Note: the PDK is modified. The flow below ran on IHP SG13G2 with a modified .lib file, in which the cells' delays, pin capacitances and power were randomly rescaled. The results are therefore not those of the original IHP SG13G2. The other PDK files (.lef, .gds, wire RC) are unchanged.

--- config.mk ---
export PLATFORM = ihp-sg13g2
export DESIGN_NAME = subtractor_serial
export DESIGN_NICKNAME = d
export VERILOG_FILES = /design/src/rtl/subtractor_serial.sv
export SDC_FILE = /design/constraint.sdc
export NUM_CORES = 1
export LEC_CHECK = 0
export ABC_CLOCK_PERIOD_IN_PS = 2800
export BUFFER_PORTS_ARGS = -buffer_cell sg13g2_buf_2
export CORE_ASPECT_RATIO = 0.9
export CORE_UTILIZATION = 50
export DETAILED_ROUTE_END_ITERATION = 6
export LIB_FILES = /design/modified/sg13g2_stdcell_typ_1p20V_25C.lib
export PLACE_DENSITY_LB_ADDON = 0.25
export SLEW_MARGIN = 20
export SYNTH_ARGS = -nofsm -noshare
export SYNTH_HDL_FRONTEND = slang
export SYNTH_SLANG_ARGS = --single-unit
--- constraint.sdc ---
create_clock -name clk -period 2.8 [get_ports clk]
set_input_delay 0.84 -clock clk [delete_from_list [all_inputs] [get_ports clk]]
set_output_delay 0.84 -clock clk [all_outputs]
set_load 0.05 [all_outputs]
--- src/rtl/subtractor_serial.sv ---
// rtl/subtractor_serial.sv - nibble-serial two's-complement subtractor (diff = a - b)
// One 4-bit slice per clock, LSB first, with a rippled carry (borrow = ~carry).
module subtractor_serial #(
  parameter int WIDTH = 8
) (
  input  logic             clk,
  input  logic             rst,
  input  logic             req_valid,
  output logic             req_ready,
  input  logic [WIDTH-1:0] a,
  input  logic [WIDTH-1:0] b,
  output logic             rsp_valid,
  input  logic             rsp_ready,
  output logic [WIDTH-1:0] diff,
  output logic             borrow,
  output logic             zero,
  output logic             ovf
);

  localparam int NSLICE = WIDTH / 4;
  localparam int CW     = (NSLICE > 1) ? $clog2(NSLICE) : 1;
  localparam logic [CW-1:0] LAST = CW'(NSLICE - 1);

  typedef enum logic [1:0] {IDLE, BUSY, DONE} state_e;

  state_e           state_q, state_d;
  logic [CW-1:0]    cnt_q, cnt_d;
  logic             carry_q, carry_d;
  logic [WIDTH-1:0] a_q, a_d;
  logic [WIDTH-1:0] b_q, b_d;
  logic [WIDTH-1:0] diff_q, diff_d;
  logic             borrow_q, borrow_d;
  logic             zero_q, zero_d;
  logic             ovf_q, ovf_d;

  logic [3:0] a_nib, b_nib;
  logic [4:0] sum;

  // a - b is computed as a + ~b + 1; the initial carry of 1 supplies the +1.
  assign a_nib = a_q[{cnt_q, 2'b00} +: 4];
  assign b_nib = b_q[{cnt_q, 2'b00} +: 4];
  assign sum   = {1'b0, a_nib} + {1'b0, ~b_nib} + {4'b0000, carry_q};

  always_comb begin
    state_d  = state_q;
    cnt_d    = cnt_q;
    carry_d  = carry_q;
    a_d      = a_q;
    b_d      = b_q;
    diff_d   = diff_q;
    borrow_d = borrow_q;
    zero_d   = zero_q;
    ovf_d    = ovf_q;
    case (state_q)
      IDLE: begin
        if (req_valid) begin
          a_d     = a;
          b_d     = b;
          carry_d = 1'b1;
          cnt_d   = '0;
          state_d = BUSY;
        end
      end
      BUSY: begin
        diff_d[{cnt_q, 2'b00} +: 4] = sum[3:0];
        carry_d = sum[4];
        cnt_d   = cnt_q + 1'b1;
        if (cnt_q == LAST) begin
          borrow_d = ~sum[4];
          zero_d   = (diff_d == '0);
          ovf_d    = (a_q[WIDTH-1] != b_q[WIDTH-1]) && (diff_d[WIDTH-1] != a_q[WIDTH-1]);
          state_d  = DONE;
        end
      end
      DONE: begin
        if (rsp_ready) state_d = IDLE;
      end
      default: state_d = IDLE;
    endcase
  end

  always_ff @(posedge clk or posedge rst) begin
    if (rst) begin
      state_q  <= IDLE;
      cnt_q    <= '0;
      carry_q  <= 1'b1;
      a_q      <= '0;
      b_q      <= '0;
      diff_q   <= '0;
      borrow_q <= 1'b0;
      zero_q   <= 1'b0;
      ovf_q    <= 1'b0;
    end else begin
      state_q  <= state_d;
      cnt_q    <= cnt_d;
      carry_q  <= carry_d;
      a_q      <= a_d;
      b_q      <= b_d;
      diff_q   <= diff_d;
      borrow_q <= borrow_d;
      zero_q   <= zero_d;
      ovf_q    <= ovf_d;
    end
  end

  assign req_ready = (state_q == IDLE);
  assign rsp_valid = (state_q == DONE);
  assign diff      = diff_q;
  assign borrow    = borrow_q;
  assign zero      = zero_q;
  assign ovf       = ovf_q;

endmodule

--- ihp-sg13g2_excerpts/config.mk ---
# From ihp-sg13g2/config.mk (excerpt)
# The design's config.mk overrides what is set with ?=.
export DONT_USE_CELLS += \
sg13g2_lgcp_1 \
sg13g2_sighold \
sg13g2_slgcp_1 \
sg13g2_dfrbp_2
export IO_PLACER_V ?= Metal2
export IO_PLACER_H ?= Metal3
export MIN_ROUTING_LAYER    ?= Metal2
export MAX_ROUTING_LAYER    ?= Metal5
--- ihp-sg13g2_excerpts/tech.lef ---
# From ihp-sg13g2/lef/sg13g2_tech.lef (excerpt)
LAYER Metal2
  TYPE ROUTING ;
  DIRECTION VERTICAL ;
  PITCH 0.48 ;
  WIDTH 0.20 ;
END Metal2
LAYER Metal3
  TYPE ROUTING ;
  DIRECTION HORIZONTAL ;
  PITCH 0.42 ;
  WIDTH 0.20 ;
END Metal3
LAYER Metal4
  TYPE ROUTING ;
  DIRECTION VERTICAL ;
  PITCH 0.48 ;
  WIDTH 0.20 ;
END Metal4
LAYER Metal5
  TYPE ROUTING ;
  DIRECTION HORIZONTAL ;
  PITCH 0.42 ;
  WIDTH 0.20 ;
END Metal5
# From ihp-sg13g2/lef/sg13g2_stdcell.lef (excerpt)
SITE CoreSite
  CLASS CORE ;
  SIZE 0.48 BY 3.78 ;
END CoreSite
--- ihp-sg13g2_excerpts/setRC.tcl ---
# From ihp-sg13g2/setRC.tcl (excerpt)
# kohm/um and pF/um, for estimates until the routed wires are extracted.
set_layer_rc -layer Metal2 -resistance 2.53519E-03 -capacitance 1.69121E-04
set_layer_rc -layer Metal3 -resistance 1.54329E-03 -capacitance 1.82832E-04
set_layer_rc -layer Metal4 -resistance 6.31424E-04 -capacitance 1.66454E-04
set_layer_rc -layer Metal5 -resistance 6.84051E-04 -capacitance 8.57431E-05
set_wire_rc -signal -resistance 2.07259E-03 -capacitance 1.73072E-04
set_wire_rc -clock -resistance 2.48603E-03 -capacitance 1.44812E-04
--- ihp-sg13g2_excerpts/modified/cells.lib ---
/* modified .lib: these are not the original PDK's values */
/* Excerpt of the modified library that the flow read. It holds, for a selection of cell families,
   the type with the most instances after synthesis (run 1). It also covers part of the worst setup
   path after layout (run 1). Some of that path's arcs have their delay table, with only the index
   points near the path's slews and loads. The other tables are samples, cut to their first index
   points. Other cells, attributes and tables are omitted. */
/* /design/modified/sg13g2_stdcell_typ_1p20V_25C.lib (modified) */
library (sg13g2_stdcell_typ_1p20V_25C) {
  delay_model : table_lookup;
  capacitive_load_unit (1,pf);
  leakage_power_unit : "1pW";
  time_unit : "1ns";
  voltage_unit : "1V";
  nom_voltage : 1.2;
  power_lut_template (POWER_7x7ds1) {
    variable_1 : input_transition_time;
    variable_2 : total_output_net_capacitance;
  }
  lu_table_template (TIMING_DELAY_7x7ds1) {
    variable_1 : input_net_transition;
    variable_2 : total_output_net_capacitance;
  }
  power_lut_template (passive_POWER_7x1ds1) {
    variable_1 : input_transition_time;
  }
  cell (sg13g2_a21oi_1) {
    area : 9.072;
    cell_leakage_power : 289.627;
    pin (Y) {
      direction : "output";
      function : "!((A1*A2)+B1)";
      timing () {
        related_pin : "A1";
        timing_sense : negative_unate;
        timing_type : combinational;
        cell_rise (TIMING_DELAY_7x7ds1) {
          index_1 ("0.0186, 0.0966");
          index_2 ("0.001, 0.0234");
          values ( \
            "0.0394046, 0.150111", \
            "0.0610242, 0.177376" \
          );
        }
      }
    }
    pin (A1) {
      direction : "input";
      capacitance : 0.00229058;
    }
    pin (A2) {
      direction : "input";
      capacitance : 0.00231761;
    }
    pin (B1) {
      direction : "input";
      capacitance : 0.0021875;
    }
  }
  cell (sg13g2_and2_1) {
    area : 9.072;
    cell_leakage_power : 194.03;
    pin (X) {
      direction : "output";
      function : "(A*B)";
      timing () {
        related_pin : "A";
        timing_sense : positive_unate;
        timing_type : combinational;
        cell_rise (TIMING_DELAY_7x7ds1) {
          index_1 ("0.0186, 0.0966");
          index_2 ("0.001, 0.0234, 0.039");
          values ( \
            "0.0881757, 0.179659, 0.237784", \
            "0.130988, 0.223766, 0.28179" \
          );
        }
      }
    }
    pin (A) {
      direction : "input";
      capacitance : 0.00213575;
    }
    pin (B) {
      direction : "input";
      capacitance : 0.00213034;
    }
  }
  cell (sg13g2_buf_1) {
    area : 7.2576;
    cell_leakage_power : 259.245;
    pin (X) {
      direction : "output";
      function : "A";
    }
    pin (A) {
      direction : "input";
      capacitance : 0.00237656;
    }
  }
  cell (sg13g2_buf_2) {
    area : 9.072;
    pin (X) {
      direction : "output";
      function : "A";
      timing () {
        related_pin : "A";
        timing_sense : positive_unate;
        timing_type : combinational;
        cell_rise (TIMING_DELAY_7x7ds1) {
          index_1 ("0.0186, 0.0966");
          index_2 ("0.0468, 0.078");
          values ( \
            "0.117368, 0.158069", \
            "0.153192, 0.193849" \
          );
        }
      }
    }
    pin (A) {
      direction : "input";
      capacitance : 0.00275022;
    }
  }
  cell (sg13g2_dfrbpq_1) {
    area : 48.9888;
    cell_leakage_power : 765.774;
    pin (Q) {
      direction : "output";
      function : "IQ";
      timing () {
        related_pin : "CLK";
        timing_sense : non_unate;
        timing_type : rising_edge;
        cell_rise (TIMING_DELAY_7x7ds1) {
          index_1 ("0.0186, 0.0966");
          index_2 ("0.001, 0.0234");
          values ( \
            "0.161001, 0.228203", \
            "0.199699, 0.267493" \
          );
        }
      }
    }
    pin (CLK) {
      direction : "input";
      capacitance : 0.00218805;
      internal_power () {
        rise_power (passive_POWER_7x1ds1) {
          index_1 ("0.0186, 0.0966, 0.174");
          values ( \
            "0.00762229, 0.00735574, 0.00737396" \
          );
        }
      }
    }
    pin (D) {
      direction : "input";
      capacitance : 0.0011215;
    }
    pin (RESET_B) {
      direction : "input";
      capacitance : 0.00401846;
    }
    ff (IQ,IQN) {
      clear : "RESET_B'";
      clocked_on : "CLK";
      next_state : "D";
    }
  }
  cell (sg13g2_inv_1) {
    area : 5.4432;
    cell_leakage_power : 95.1348;
    pin (Y) {
      direction : "output";
      function : "!(A)";
      timing () {
        related_pin : "A";
        timing_sense : negative_unate;
        timing_type : combinational;
        cell_fall (TIMING_DELAY_7x7ds1) {
          index_1 ("0.0186, 0.0966");
          index_2 ("0.001, 0.0234");
          values ( \
            "0.0246559, 0.0894638", \
            "0.0492084, 0.146134" \
          );
        }
      }
    }
    pin (A) {
      direction : "input";
      capacitance : 0.00286745;
    }
  }
  cell (sg13g2_mux2_1) {
    area : 18.144;
    cell_leakage_power : 539.482;
    pin (X) {
      direction : "output";
      function : "(!S*A0)+(S*A1)";
      timing () {
        related_pin : "A0";
        timing_sense : positive_unate;
        timing_type : combinational;
        cell_rise (TIMING_DELAY_7x7ds1) {
          index_1 ("0.0186, 0.0966, 0.174");
          index_2 ("0.001, 0.0234");
          values ( \
            "0.0738744, 0.139909", \
            "0.107082, 0.173428", \
            "0.12968, 0.196861" \
          );
        }
      }
      internal_power () {
        related_pin : "S";
        rise_power (POWER_7x7ds1) {
          index_1 ("0.0186, 0.0966");
          index_2 ("0.001, 0.0234");
          values ( \
            "0.010166, 0.0105923", \
            "0.0100637, 0.0104683" \
          );
        }
      }
    }
    pin (A0) {
      direction : "input";
      capacitance : 0.00228005;
    }
    pin (A1) {
      direction : "input";
      capacitance : 0.00236538;
    }
    pin (S) {
      direction : "input";
      capacitance : 0.00414125;
    }
  }
  cell (sg13g2_nand2_1) {
    area : 7.2576;
    cell_leakage_power : 168.991;
    pin (Y) {
      direction : "output";
      function : "!(A*B)";
      timing () {
        related_pin : "A";
        timing_sense : negative_unate;
        timing_type : combinational;
        cell_rise (TIMING_DELAY_7x7ds1) {
          index_1 ("0.0186, 0.0966, 0.174");
          index_2 ("0.001, 0.0234");
          values ( \
            "0.0179472, 0.0686196", \
            "0.0345274, 0.102315", \
            "0.0428016, 0.129013" \
          );
        }
      }
    }
    pin (A) {
      direction : "input";
      capacitance : 0.00202015;
    }
    pin (B) {
      direction : "input";
      capacitance : 0.00208468;
    }
  }
  cell (sg13g2_nor2_1) {
    area : 7.2576;
    cell_leakage_power : 214.772;
    pin (Y) {
      direction : "output";
      function : "!(A+B)";
      timing () {
        related_pin : "A";
        timing_sense : negative_unate;
        timing_type : combinational;
        cell_rise (TIMING_DELAY_7x7ds1) {
          index_1 ("0.0186, 0.0966");
          index_2 ("0.001, 0.0234");
          values ( \
            "0.0348168, 0.143521", \
            "0.0544568, 0.169353" \
          );
        }
      }
    }
    pin (A) {
      direction : "input";
      capacitance : 0.00258458;
    }
    pin (B) {
      direction : "input";
      capacitance : 0.0024812;
    }
  }
  cell (sg13g2_o21ai_1) {
    area : 9.072;
    cell_leakage_power : 321.666;
    pin (Y) {
      direction : "output";
      function : "!((A1+A2)*B1)";
      timing () {
        related_pin : "A1";
        timing_sense : negative_unate;
        timing_type : combinational;
        cell_rise (TIMING_DELAY_7x7ds1) {
          index_1 ("0.0186, 0.0966");
          index_2 ("0.001, 0.0234, 0.039");
          values ( \
            "0.0735256, 0.24599, 0.364082", \
            "0.104883, 0.281635, 0.400039" \
          );
        }
      }
      internal_power () {
        related_pin : "B1";
        rise_power (POWER_7x7ds1) {
          index_1 ("0.0186, 0.0966");
          index_2 ("0.001, 0.0234, 0.039");
          values ( \
            "0.00167436, 0.0021821, 0.00217457", \
            "0.00152273, 0.00194875, 0.00198728" \
          );
        }
      }
    }
    pin (A1) {
      direction : "input";
      capacitance : 0.00256238;
    }
    pin (A2) {
      direction : "input";
      capacitance : 0.00253886;
    }
    pin (B1) {
      direction : "input";
      capacitance : 0.00243932;
    }
  }
  cell (sg13g2_or4_1) {
    area : 14.5152;
    cell_leakage_power : 168.788;
    pin (X) {
      direction : "output";
      function : "(A+B+C+D)";
      timing () {
        related_pin : "A";
        timing_sense : positive_unate;
        timing_type : combinational;
        cell_rise (TIMING_DELAY_7x7ds1) {
          index_1 ("0.0186, 0.0966");
          index_2 ("0.001, 0.0234, 0.039");
          values ( \
            "0.064848, 0.131703, 0.174121", \
            "0.106205, 0.172913, 0.215345" \
          );
        }
      }
    }
    pin (A) {
      direction : "input";
      capacitance : 0.00258785;
    }
    pin (B) {
      direction : "input";
      capacitance : 0.00249715;
    }
    pin (C) {
      direction : "input";
      capacitance : 0.00246439;
    }
    pin (D) {
      direction : "input";
      capacitance : 0.00238229;
    }
  }
  cell (sg13g2_xnor2_1) {
    area : 14.5152;
    cell_leakage_power : 366.162;
    pin (Y) {
      direction : "output";
      function : "!(A^B)";
      timing () {
        related_pin : "A";
        timing_sense : non_unate;
        timing_type : combinational;
        cell_rise (TIMING_DELAY_7x7ds1) {
          index_1 ("0.0186, 0.0966, 0.174");
          index_2 ("0.001, 0.0234, 0.039");
          values ( \
            "0.0435169, 0.149132, 0.221078", \
            "0.0655502, 0.174866, 0.247103", \
            "0.0792378, 0.197094, 0.269954" \
          );
        }
      }
    }
    pin (A) {
      direction : "input";
      capacitance : 0.00399147;
    }
    pin (B) {
      direction : "input";
      capacitance : 0.0036127;
    }
  }
}
Results with the modified .lib:
# --- The excerpt's cells in the synthesized netlist (run 1) ---
synth_cell_usage:
  columns: ["lib_cell", "n", "total_area_um2"]
  rows:
  - ["dfrbpq_1", 31, 1518.7]
  - ["mux2_1", 23, 417.3]
  - ["o21ai_1", 13, 117.9]
  - ["nor2_1", 9, 65.3]
  - ["nand2_1", 8, 58.1]
  - ["inv_1", 8, 43.5]
  - ["a21oi_1", 6, 54.4]
  - ["xnor2_1", 5, 72.6]
  - ["buf_1", 3, 21.8]
  - ["or4_1", 1, 14.5]
  - ["and2_1", 1, 9.1]
  - ["buf_2", 1, 9.1]
  - ["other types (14)", 28, 315.6]
  - ["total", 137, 2717.9]

# --- Worst setup path after layout (run 1), arc by arc ---
# Extracted parasitics: loads include the wires, and delays are computed at the effective capacitance, not at the whole load.
layout_launch:
  kind: "reg-to-output"
  launch_clk_at_ns: 0.1965
layout_path_arcs:
  columns: ["lib_cell", "pins", "edge_in_out", "input_wire_delay_ns", "in_slew_ns", "load_cap_pF", "arc_delay_ns"]
  rows:
  - ["dfrbpq_1", "CLK to Q", "rise to rise", 0.0000, 0.0313, 0.0066, 0.1840]
  - ["inv_1", "A to Y", "rise to fall", 0.0000, 0.0383, 0.0132, 0.0707]
  - ["nor2_1", "A to Y", "fall to rise", 0.0001, 0.0612, 0.0074, 0.0775]
  - ["buf_2", "A to X", "rise to rise", 0.0000, 0.0686, 0.0523, 0.1471]
layout_path_end:
  arrival_time_ns: 0.6765
  required_time_ns: 1.9600
  setup_slack_ns: 1.2835

Results with the modified .lib:
==> qor.log, run 1 <==
INFO  sta            slew_viol_final=0
INFO  clocking       clock_tree.buffer_depth=2
INFO  logic_synthesis synth.ff_latch_count=31
INFO  status         outcome=completed
INFO  clocking       cts_hold_repair.buffers=0
INFO  layout         multi_input_logic_area=1100um2
INFO  sta            unrepaired_setup_endpoints_after_global_routing=false
INFO  clocking       setup_bufs_post_cts=0
INFO  sta            max_freq=0.659GHz
INFO  global_routing first_global_vias=1168
INFO  sta            timing.final.crit_period=1520ps
INFO  route          detail_route.drc_violations=0
INFO  global_routing grt.overflow.total=0
INFO  clocking       clock_tree.root_cell=buf_4
INFO  run            cap_viol_max_count=0
INFO  logic_synthesis synth_seq_area_share=55.9%
INFO  sta            max_slew.worst_pin.slew=205ps
INFO  clocking       num_cts_buffers=9
INFO  place          last_weighted_congestion_value_of_the_routability_driven_placer=0.487
INFO  global_routing gr-usage-all-layers=5.87%
INFO  pwr            worst_ir_drop_vdd=2.55mV
INFO  layout         nNetsFinal=204
INFO  critical_path  worst_setup_path_start_kind=flop
INFO  floorplan      floorplan.die_area=11800um2
INFO  critical_path  path_cells=inv_1 -> nor2_1 -> buf_2
INFO  hold_path      holdPathEnd=borrow
INFO  place          post-place-cells=173
INFO  floorplan      initial_core_util=51.7%
INFO  logic_synthesis synthesis.nets=157
INFO  global_routing grt_antenna_before_repair=0
INFO  hold_path      worstHoldPathCells=2
INFO  route          initialDrtViolationCount=42
INFO  hold_path      min_path_type=reg -> reg
INFO  critical_path  critPathKind=reg -> out
INFO  route          drt-metal2-wl=2480um
INFO  layout         ff_latch_area=1520um2
INFO  layout         antennaDiodeCount=0
INFO  clocking       htreeDepth=3
INFO  logic_synthesis number_of_distinct_library_cells_after_synthesis=26
INFO  critical_path  ff2ff_path_depth=7
INFO  critical_path  cp.arrival=680ps
INFO  sta            final_worst_path_cycle_share=54.2%
INFO  layout         final_cells=183
INFO  sta            fin_tns_setup=0ps
INFO  place          port-buffer-count=32
INFO  place          post_dp_cell_area=3020um2
INFO  global_routing grt_max_degree=9
INFO  logic_synthesis synth_area=2720um2
INFO  critical_path  top_delay_family_on_crit_path=buffers and inverters
INFO  sta            final_worst_slack=1280ps
INFO  logic_synthesis mapped_avg_cell_area=19.8um2
INFO  logic_synthesis yosys_most_used_dff=dfrbpq_1
INFO  clocking       insertion_delay=200ps
INFO  clocking       cts.repair.resized=0
INFO  critical_path  worst_r2r_startpoint=cnt_q
INFO  pwr            power_density=527nW/um2
INFO  route          antenna_left=0
INFO  critical_path  end_kind=output pin
INFO  floorplan      fp.coreArea=5260um2
INFO  sta            max-slew-margin-rel=91.8%
INFO  route          wirelength=4400um
INFO  sta            fin_skew=4.26ps
INFO  logic_synthesis synthCells=137
INFO  clocking       cts_tree=done
INFO  critical_path  crit_path_max_fanout=4
INFO  floorplan      die_width=113um
INFO  layout         mostFrequentLayoutCell=buf_2
INFO  floorplan      die_height=105um
INFO  floorplan      io_pins=33
INFO  critical_path  required=1960ps
INFO  sta            finalHoldViolCount=0
INFO  critical_path  cp_slowest_stage_delay=180ps
INFO  critical_path  flop_to_flop_setup_slack=1530ps
INFO  clocking       clock-sinks=31
INFO  layout         design_area=3160um2
INFO  layout         drive_gt1_share=23.5%
INFO  global_routing grt_pass1_wl=7340um
INFO  floorplan      well_tap_count=0
INFO  pwr            power_leakage=253nW
INFO  route          routed_via_density=5.95
INFO  clocking       clkSlewWorstSetupHoldPaths=30ps
INFO  place          dp_hpwl=3490um
INFO  logic_synthesis synth-warning-count=1
INFO  critical_path  slowest_stage=dfrbpq_1
INFO  hold_path      hold_path.startpoint=borrow
INFO  layout         nFillCells=289
INFO  critical_path  timing.rr.end=zero
INFO  route          num_vias=1088
INFO  sta            drv_fanout=0
INFO  layout         mostFrequentLayoutCells=buf_2 (32), dfrbpq_1 (31), mux2_1 (23)
INFO  critical_path  timing.critical_path.buf_inv=2
INFO  route          wl_metal3=1890um
INFO  route          number_of_detailed_routing_iterations_run_before_antenna_repair=4
INFO  route          wire_per_inst=24.0um
INFO  route          metal4_layer_wire_length_in_the_routed_design=34um
INFO  pwr            design_power_total=1.66mW
INFO  floorplan      fp-row-count=18
INFO  place          pre_cts_slack=1250ps
INFO  layout         flow.area_growth_from_synthesis=16.2%
INFO  sta            setup_viol=0
layout make-up:
class                           instances  area share [%]
Clock buffer                           10            4.37
Inverter                                8            1.38
Multi-Input combinational cell         93            34.9
Timing Repair Buffer                   41            11.3
Sequential cell                        31            48.1
metal layers:
metal | up-vias | part of all wire, % | global-route usage, %
Metal3 | 8 | 43 | 8.77
Metal2 | 485 | 56 | 15.5
Metal5 | - | 0 | 0
Metal1 | 595 | - | -
Metal4 | 0 | 0.77 | 0
cells by family (layout without fill, tap and decap cells):
group	count (synthesis)	after routing	synth area share, %
and+or+nand+nor	38	38	12.4
DFF	31	31	55.9
buffers and inverters	13	59	3.60
AOI/OAI and AO/OA	26	26	9.61
xor gates and xnor gates	6	6	3.20
muxes	23	23	15.4
Yosys cell counts (2+ instances only):
cell | instances | area (um2)
inv_1 | 8 | 43.5
a21oi_1 | 6 | 54.4
o21ai_1 | 13 | 118
a221oi_1 | 2 | 29.0
nor2_1 | 9 | 65.3
nand2b_1 | 5 | 45.4
buf_1 | 3 | 21.8
xnor2_1 | 5 | 72.6
nor3_1 | 3 | 27.2
a22oi_1 | 3 | 32.5
nand2_1 | 8 | 58.1
dfrbpq_1 | 31 | 1520
mux2_1 | 23 | 417
nand3b_1 | 2 | 25.4
nor2b_1 | 5 | 45.4
registers in the layout (all words and copies together), names as in the netlist:
register,flops
b_q,8
cnt_q,1
a_q,8
carry_q,1
diff,8
state_q,2
ovf,1
zero,1
borrow,1
power breakdown:
group / switching (mW) / internal (mW)
Combinational: 0.432 / 0.356
Sequential: 0.0886 / 0.624
Clock: 0.0895 / 0.0750
Total: 0.610 / 1.05
metrics by stage:
stage                     hold WS, ps  util [%]
after global routing              297      60.0
final                             278      60.0
after global placement            269      57.4
after detailed placement          273      57.4
after floorplan                   285         -
after CTS                         283      60.0
worst reg2reg max path, delay by kind of cell, from the launching register on:
family	cells	stage delay [ps]
mux	1	200
simple gates	3	300
buf+inv	1	150
flops	1	260
compound gates	2	210
how the worst max path moves through the flow:
stage / slack (ps) / end / start / cells after the start
finish: 1280 / rsp_valid / state_q[1] / 3
global route: 1210 / rsp_valid / state_q[1] / 3
CTS: 1270 / rsp_valid / state_q[1] / 3
detailed placement: 1250 / diff[0] / rst / 4
global placement: 1270 / diff[4] / rst / 4
floorplan: 1220 / a_q[0] / rst / 1
(Power assumes the default switching activity.)
==> run 2, diff against run 1 <==
Settings changed: ABC_CLOCK_PERIOD_IN_PS 2800 to 1500.
Clock period 2.8 ns to 1.5 ns, I/O delays scaled along.
Results with the modified .lib:
==> run 2 against run 1 <==
Against the previous run:
- utilization is essentially flat
- global-route usage grew 0.19 points
- critical path type unchanged
- register-to-register slack lost 1100 ps
- non-clock buffer count is the same
- cell count is the same
- via count shrank 1.0%
- die area is the same
- count of clock-buffer cells in the layout is the same
- largest cell class unchanged
==> qor.log, run 2 (synthesized netlist as in run 1, its figures left out) <==
INFO  layout         nNetsFinal=204 [unchanged]
INFO  layout         mostFrequentLayoutCell=buf_2
INFO  hold_path      holdPathEnd=diff[6]
INFO  clocking       cts_tree=done
INFO  critical_path  slowest_stage=dfrbpq_1
INFO  pwr            p_sw_share=36.9% [+0.32 points]
INFO  pwr            power_density=989nW/um2 [+87%]
INFO  sta            timing.final.crit_period=1170ps
INFO  critical_path  cp.arrival=720ps [+40 ps]
INFO  route          detail_route.drc_violations=0 [unchanged]
INFO  critical_path  worst_setup_path_start_kind=flop
INFO  critical_path  cp_slowest_stage_delay=200ps [+20 ps]
INFO  route          wirelength=4630um [+5.1%]
INFO  pwr            switching_power=1.15mW [+89%]
INFO  clocking       clkSlewWorstSetupHoldPaths=30ps [about the same]
INFO  route          initialDrtViolationCount=55 [+31%]
INFO  global_routing grt.overflow.total=0 [unchanged]
INFO  pwr            power_leakage=258nW [+1.8%]
INFO  critical_path  required=1050ps [-910 ps]
INFO  global_routing grt_max_degree=9 [unchanged]
INFO  sta            setup_viol=0 [unchanged]
INFO  critical_path  end_kind=output pin
INFO  clocking       htreeDepth=3 [unchanged]
INFO  pwr            worst_ir_drop_vdd=9.77mV [+280%]
INFO  critical_path  critPathKind=reg -> out
INFO  critical_path  ff2ff_path_depth=6 [-1]
INFO  layout         drive_gt1_share=24.0% [+0.55 points]
INFO  clocking       insertion_delay=200ps [about the same]
INFO  sta            finalHoldViolCount=0 [unchanged]
INFO  sta            slew_viol_final=0 [unchanged]
INFO  critical_path  timing.rr.end=zero
INFO  sta            fin_tns_setup=0ps [unchanged]
INFO  global_routing grt_pass1_wl=7520um [+2.5%]
INFO  sta            max-slew-margin-rel=91.6% [-0.22 points]
INFO  clocking       setup_bufs_post_cts=0 [unchanged]
INFO  floorplan      io_pins=33 [unchanged]
INFO  clocking       clock-sinks=31 [unchanged]
INFO  clocking       cts.repair.resized=0 [unchanged]
INFO  pwr            seq_power_share=42.9% [about the same]
INFO  global_routing first_global_vias=1181 [+1.1%]
INFO  pwr            power.clock.fraction=10.0% [about the same]
INFO  floorplan      well_tap_count=0 [unchanged]
INFO  critical_path  path_cells=inv_1 -> nor2_1 -> buf_2
INFO  global_routing gr-usage-all-layers=6.06% [+0.19 points]
INFO  hold_path      min_path_type=reg -> reg
INFO  route          num_vias=1077 [-1.0%]
INFO  hold_path      hold_path.startpoint=diff[6]
INFO  critical_path  flop_to_flop_setup_slack=410ps [-1120 ps]
INFO  place          dp_hpwl=3710um [+6.3%]
INFO  floorplan      die_width=113um [unchanged]
INFO  critical_path  crit_path_max_fanout=4 [unchanged]
INFO  layout         mostFrequentLayoutCells=buf_2 (33), dfrbpq_1 (31), mux2_1 (23)
INFO  pwr            p_int=1.97mW [+87%]
INFO  clocking       cts_hold_repair.buffers=0 [unchanged]
INFO  pwr            share_comb_of_total_power=47.1% [-0.2 points]
INFO  layout         design_area=3160um2 [about the same]
INFO  sta            max_slew.worst_pin.slew=211ps [+5.63 ps]
INFO  layout         flow.area_growth_from_synthesis=16.2% [about the same]
INFO  sta            final_worst_path_cycle_share=77.7%
INFO  sta            max_freq=0.858GHz
INFO  sta            drv_fanout=0 [unchanged]
INFO  status         outcome=completed
INFO  place          port-buffer-count=32 [unchanged]
INFO  run            cap_viol_max_count=0 [unchanged]
INFO  place          last_weighted_congestion_value_of_the_routability_driven_placer=0.489 [+0.49%]
INFO  floorplan      fp.coreArea=5260um2 [unchanged]
INFO  clocking       num_cts_buffers=9 [unchanged]
INFO  place          post_dp_cell_area=3020um2 [about the same]
INFO  floorplan      floorplan.die_area=11800um2 [unchanged]
INFO  route          routed_via_density=5.89 [-1.0%]
INFO  critical_path  worst_r2r_startpoint=cnt_q
INFO  clocking       clock_tree.root_cell=buf_4
INFO  sta            unrepaired_setup_endpoints_after_global_routing=false
INFO  route          wire_per_inst=25.3um [+5.1%]
INFO  clocking       clock_tree.buffer_depth=2 [unchanged]
INFO  floorplan      die_height=105um [unchanged]
INFO  layout         antennaDiodeCount=0 [unchanged]
INFO  route          antenna_left=0 [unchanged]
INFO  floorplan      initial_core_util=51.7% [unchanged]
INFO  route          number_of_detailed_routing_iterations_run_before_antenna_repair=4 [unchanged]
INFO  global_routing grt_antenna_before_repair=0 [unchanged]
INFO  floorplan      fp-row-count=18 [unchanged]
INFO  sta            fin_skew=4.71ps [+0.449 ps]
INFO  hold_path      worstHoldPathCells=2 [unchanged]
-- run 2: layer usage --
| metal | GRT usage [%] | vias to the layer above | routed length, um | share of wire [%] |
|---|---|---|---|---|
| Metal1 | - | 590 | - | - |
| Metal2 | 15.9 | 467 | 2630 | 57 |
| Metal3 | 9.20 | 20 | 1930 | 42 |
| Metal4 | 0 | 0 | 73 | 1.6 |
| Metal5 | 0 | - | 0 | 0 |
-- run 2: how the worst max path moves through the flow --
stage	start	endpoint	slack, ps	cells past startpoint
final	state_q[1]	rsp_valid	330	3
after global routing	state_q[1]	rsp_valid	270	3
after CTS	state_q[1]	rsp_valid	330	3
after detailed placement	req_valid	a_q[5]	390	4
after global placement	req_valid	b_q[5]	410	4
after floorplan	rst	a_q[0]	310	1
-- run 2: area by class of cell --
cell class                      instances  area, um2
Fill cell                             275       2100
Sequential cell                        31       1520
Multi-Input combinational cell         93       1100
Timing Repair Buffer                   41        357
Clock buffer                           10        138
Inverter                                8       43.5
-- run 2: metrics by stage --
stage / std cells / worst slack, ps / hold WS [ps] / utilization [%] / power (mW)
2_1_floorplan: 137 / 306 / 285 / - / 2.48
3_3_place_gp: 173 / 408 / 271 / 57.5 / 2.76
3_5_place_dp: 173 / 388 / 275 / 57.5 / 2.83
4_1_cts: 183 / 329 / 283 / 60.1 / 3.15
5_1_grt: 183 / 265 / 293 / 60.1 / 3.37
6_report: 183 / 335 / 277 / 60.1 / 3.12
-- run 2: power by group through the flow --
stage	Sequential [mW]	Clock, mW	Combinational [mW]
global route	1.39	0.358	1.62
finish	1.34	0.312	1.47
global placement	1.33	0	1.43
floorplan	1.50	0	0.984
detailed placement	1.35	0	1.48
CTS	1.35	0.322	1.48
-- run 2: worst max-delay path, delay by kind of cell (launching register included) --
family | cells | cell delay [ps]
flip-flops | 1 | 200
AND/OR/NAND/NOR | 1 | 80
buffers and inverters | 2 | 240
==> run 3, diff against run 2 <==
Settings changed: ABC_CLOCK_PERIOD_IN_PS 1500 to 1200.
Clock period 1.5 ns to 1.2 ns, I/O delays scaled along.
Results with the modified .lib:
==> run 3 against run 2 <==
Against the previous run:
- count of clock-buffer cells in the layout unchanged
- power up 25%
- critical path depth unchanged
- utilization up 0.72 points
- routed wire length down 4.0%
- first-iteration DRC count up 7.3%
- via count down 0.74%
- largest power group unchanged
==> qor.log, run 3 (synthesized netlist as in run 1, its figures left out) <==
INFO  status         outcome=completed
INFO  clocking       cts_tree=done
INFO  clocking       htreeDepth=3 [unchanged]
INFO  sta            setup_viol=0 [unchanged]
INFO  sta            fin_worst_hold_slack=279ps [+2.82 ps]
INFO  layout         mostFrequentLayoutCells=buf_2 (36), dfrbpq_1 (29), mux2_1 (23)
INFO  sta            max_slew.worst_pin.slew=226ps [+14.5 ps]
INFO  sta            final_worst_path_cycle_share=87.1%
INFO  place          last_weighted_congestion_value_of_the_routability_driven_placer=0.471 [-3.8%]
INFO  floorplan      initial_core_util=51.7% [unchanged]
INFO  route          number_of_detailed_routing_iterations_run_before_antenna_repair=3 [-1]
INFO  layout         flow.area_growth_from_synthesis=17.6%
INFO  clocking       num_cts_buffers=9 [unchanged]
INFO  critical_path  required=840ps [-210 ps]
INFO  critical_path  crit_path_max_fanout=4 [unchanged]
INFO  sta            timing.final.crit_period=1050ps
INFO  layout         mostFrequentLayoutCell=buf_2
INFO  sta            drv_fanout=0 [unchanged]
INFO  floorplan      fp-row-count=18 [unchanged]
INFO  clocking       insertion_delay=200ps [about the same]
INFO  critical_path  critPathKind=reg -> out
INFO  sta            slew_viol_final=0 [unchanged]
INFO  clocking       clkSlewWorstSetupHoldPaths=30ps [about the same]
INFO  critical_path  worst_setup_path_start_kind=flop
INFO  layout         nNetsFinal=206 [+0.98%]
INFO  sta            max-slew-margin-rel=91.0% [-0.58 points]
INFO  clocking       clock_tree.buffer_depth=2 [unchanged]
INFO  route          detail_route.drc_violations=0 [unchanged]
INFO  sta            finalHoldViolCount=0 [unchanged]
INFO  global_routing grt_max_degree=9 [unchanged]
INFO  global_routing grt_pass1_wl=7220um [-3.9%]
INFO  place          dp_hpwl=3550um [-4.3%]
INFO  clocking       clock-sinks=31 [unchanged]
INFO  pwr            power_density=1220nW/um2 [+23%]
INFO  route          num_vias=1069 [-0.74%]
INFO  floorplan      die_width=113um [unchanged]
INFO  layout         antennaDiodeCount=0 [unchanged]
INFO  layout         nFillCells=279 [+1.5%]
INFO  route          antenna_left=0 [unchanged]
INFO  critical_path  cp.arrival=690ps [-30 ps]
INFO  global_routing gr-usage-all-layers=5.80% [-0.26 points]
INFO  place          post-place-cells=175 [+1.2%]
INFO  global_routing grt.overflow.total=0 [unchanged]
INFO  floorplan      fp.coreArea=5260um2 [unchanged]
INFO  floorplan      floorplan.die_area=11800um2 [unchanged]
INFO  route          wire_per_inst=24.0um [-5.1%]
INFO  floorplan      io_pins=33 [unchanged]
INFO  sta            fin_tns_setup=0ps [unchanged]
INFO  hold_path      min_path_type=reg -> reg
INFO  pwr            worst_ir_drop_vdd=10.6mV [+8.3%]
INFO  route          initialDrtViolationCount=59 [+7.3%]
INFO  run            cap_viol_max_count=0 [unchanged]
INFO  clocking       cts_hold_repair.buffers=0 [unchanged]
INFO  layout         drive_gt1_share=27.6% [+3.5 points]
INFO  global_routing first_global_vias=1134 [-4.0%]
INFO  critical_path  end_kind=output pin
INFO  pwr            power_leakage=254nW [-1.4%]
INFO  clocking       clock_tree.root_cell=buf_4
INFO  sta            fin_skew=3.72ps [-0.984 ps]
INFO  floorplan      die_height=105um [unchanged]
INFO  pwr            design_power_total=3.89mW [+25%]
INFO  route          routed_via_density=5.78 [-1.8%]
INFO  route          wirelength=4440um [-4.0%]
INFO  floorplan      well_tap_count=0 [unchanged]
INFO  place          port-buffer-count=32 [unchanged]
INFO  global_routing grt_antenna_before_repair=0 [unchanged]
INFO  sta            max_freq=0.957GHz
INFO  layout         final_cells=185 [+1.1%]
INFO  sta            unrepaired_setup_endpoints_after_global_routing=false
==> run 3: changes by cell type in the layout (fill, tap and decap cells not counted), sizes merged <==
cell  previous run  this run
buf             51        53
==> run 3: worst paths after layout <==
path,from,end,slack (ps),cells past startpoint
max reg2reg,cnt_q,diff[6],170,6
max in group asynchronous,rst,b_q[4],510,3
min,borrow,borrow,280,2
max,state_q[1],rsp_valid,150,3
min reg2reg,borrow,borrow,280,2
min in group asynchronous,rst,b_q[2],520,2
==> run 3: worst max-delay path, cell delays in order (launching register included) <==
cell and delay [ps]:
dfrbpq_1 180, inv_1 70, nor2_1 80, buf_2 150
==> run 3: timing repair <==
| item | CTS | global route |
|---|---|---|
| gates resized for setup | 0 | 3 |
| setup buffers | 0 | 0 |
| endpoints found under the setup margin | 0 | 1 |
==> run 3: where the power goes <==
group          total [mW]  switching [mW]  internal (mW)
sequential           1.67           0.214           1.46
clock               0.385           0.210          0.175
combinational        1.83           0.986          0.848
total                3.89            1.41           2.48
==> run 3: metrics by stage <==
stage | util [%] | cell area, um2 | setup WS (ps)
finish | 60.8 | 3200 | 155
detailed placement | 58.1 | 3050 | 154
CTS | 60.7 | 3190 | 143
floorplan | - | 2720 | 90.7
global route | 60.8 | 3200 | 27.4
global placement | 58.1 | 3050 | 177
==> run 3: final cells by class <==
class	instances	area (um2)	area share, %
Sequential cell	31	1520	47.6
Clock buffer	10	138	4.31
Timing Repair Buffer	43	392	12.3
Inverter	8	43.5	1.36
Multi-Input combinational cell	93	1100	34.4
==> run 3: routing by layer <==
layer   GRT usage (%)  routed length (um)  part of all wire [%]
Metal5              0                   0                     0
Metal4          0.123                  78                   1.8
Metal3           8.86                1910                    43
Metal2           15.0                2450                    55
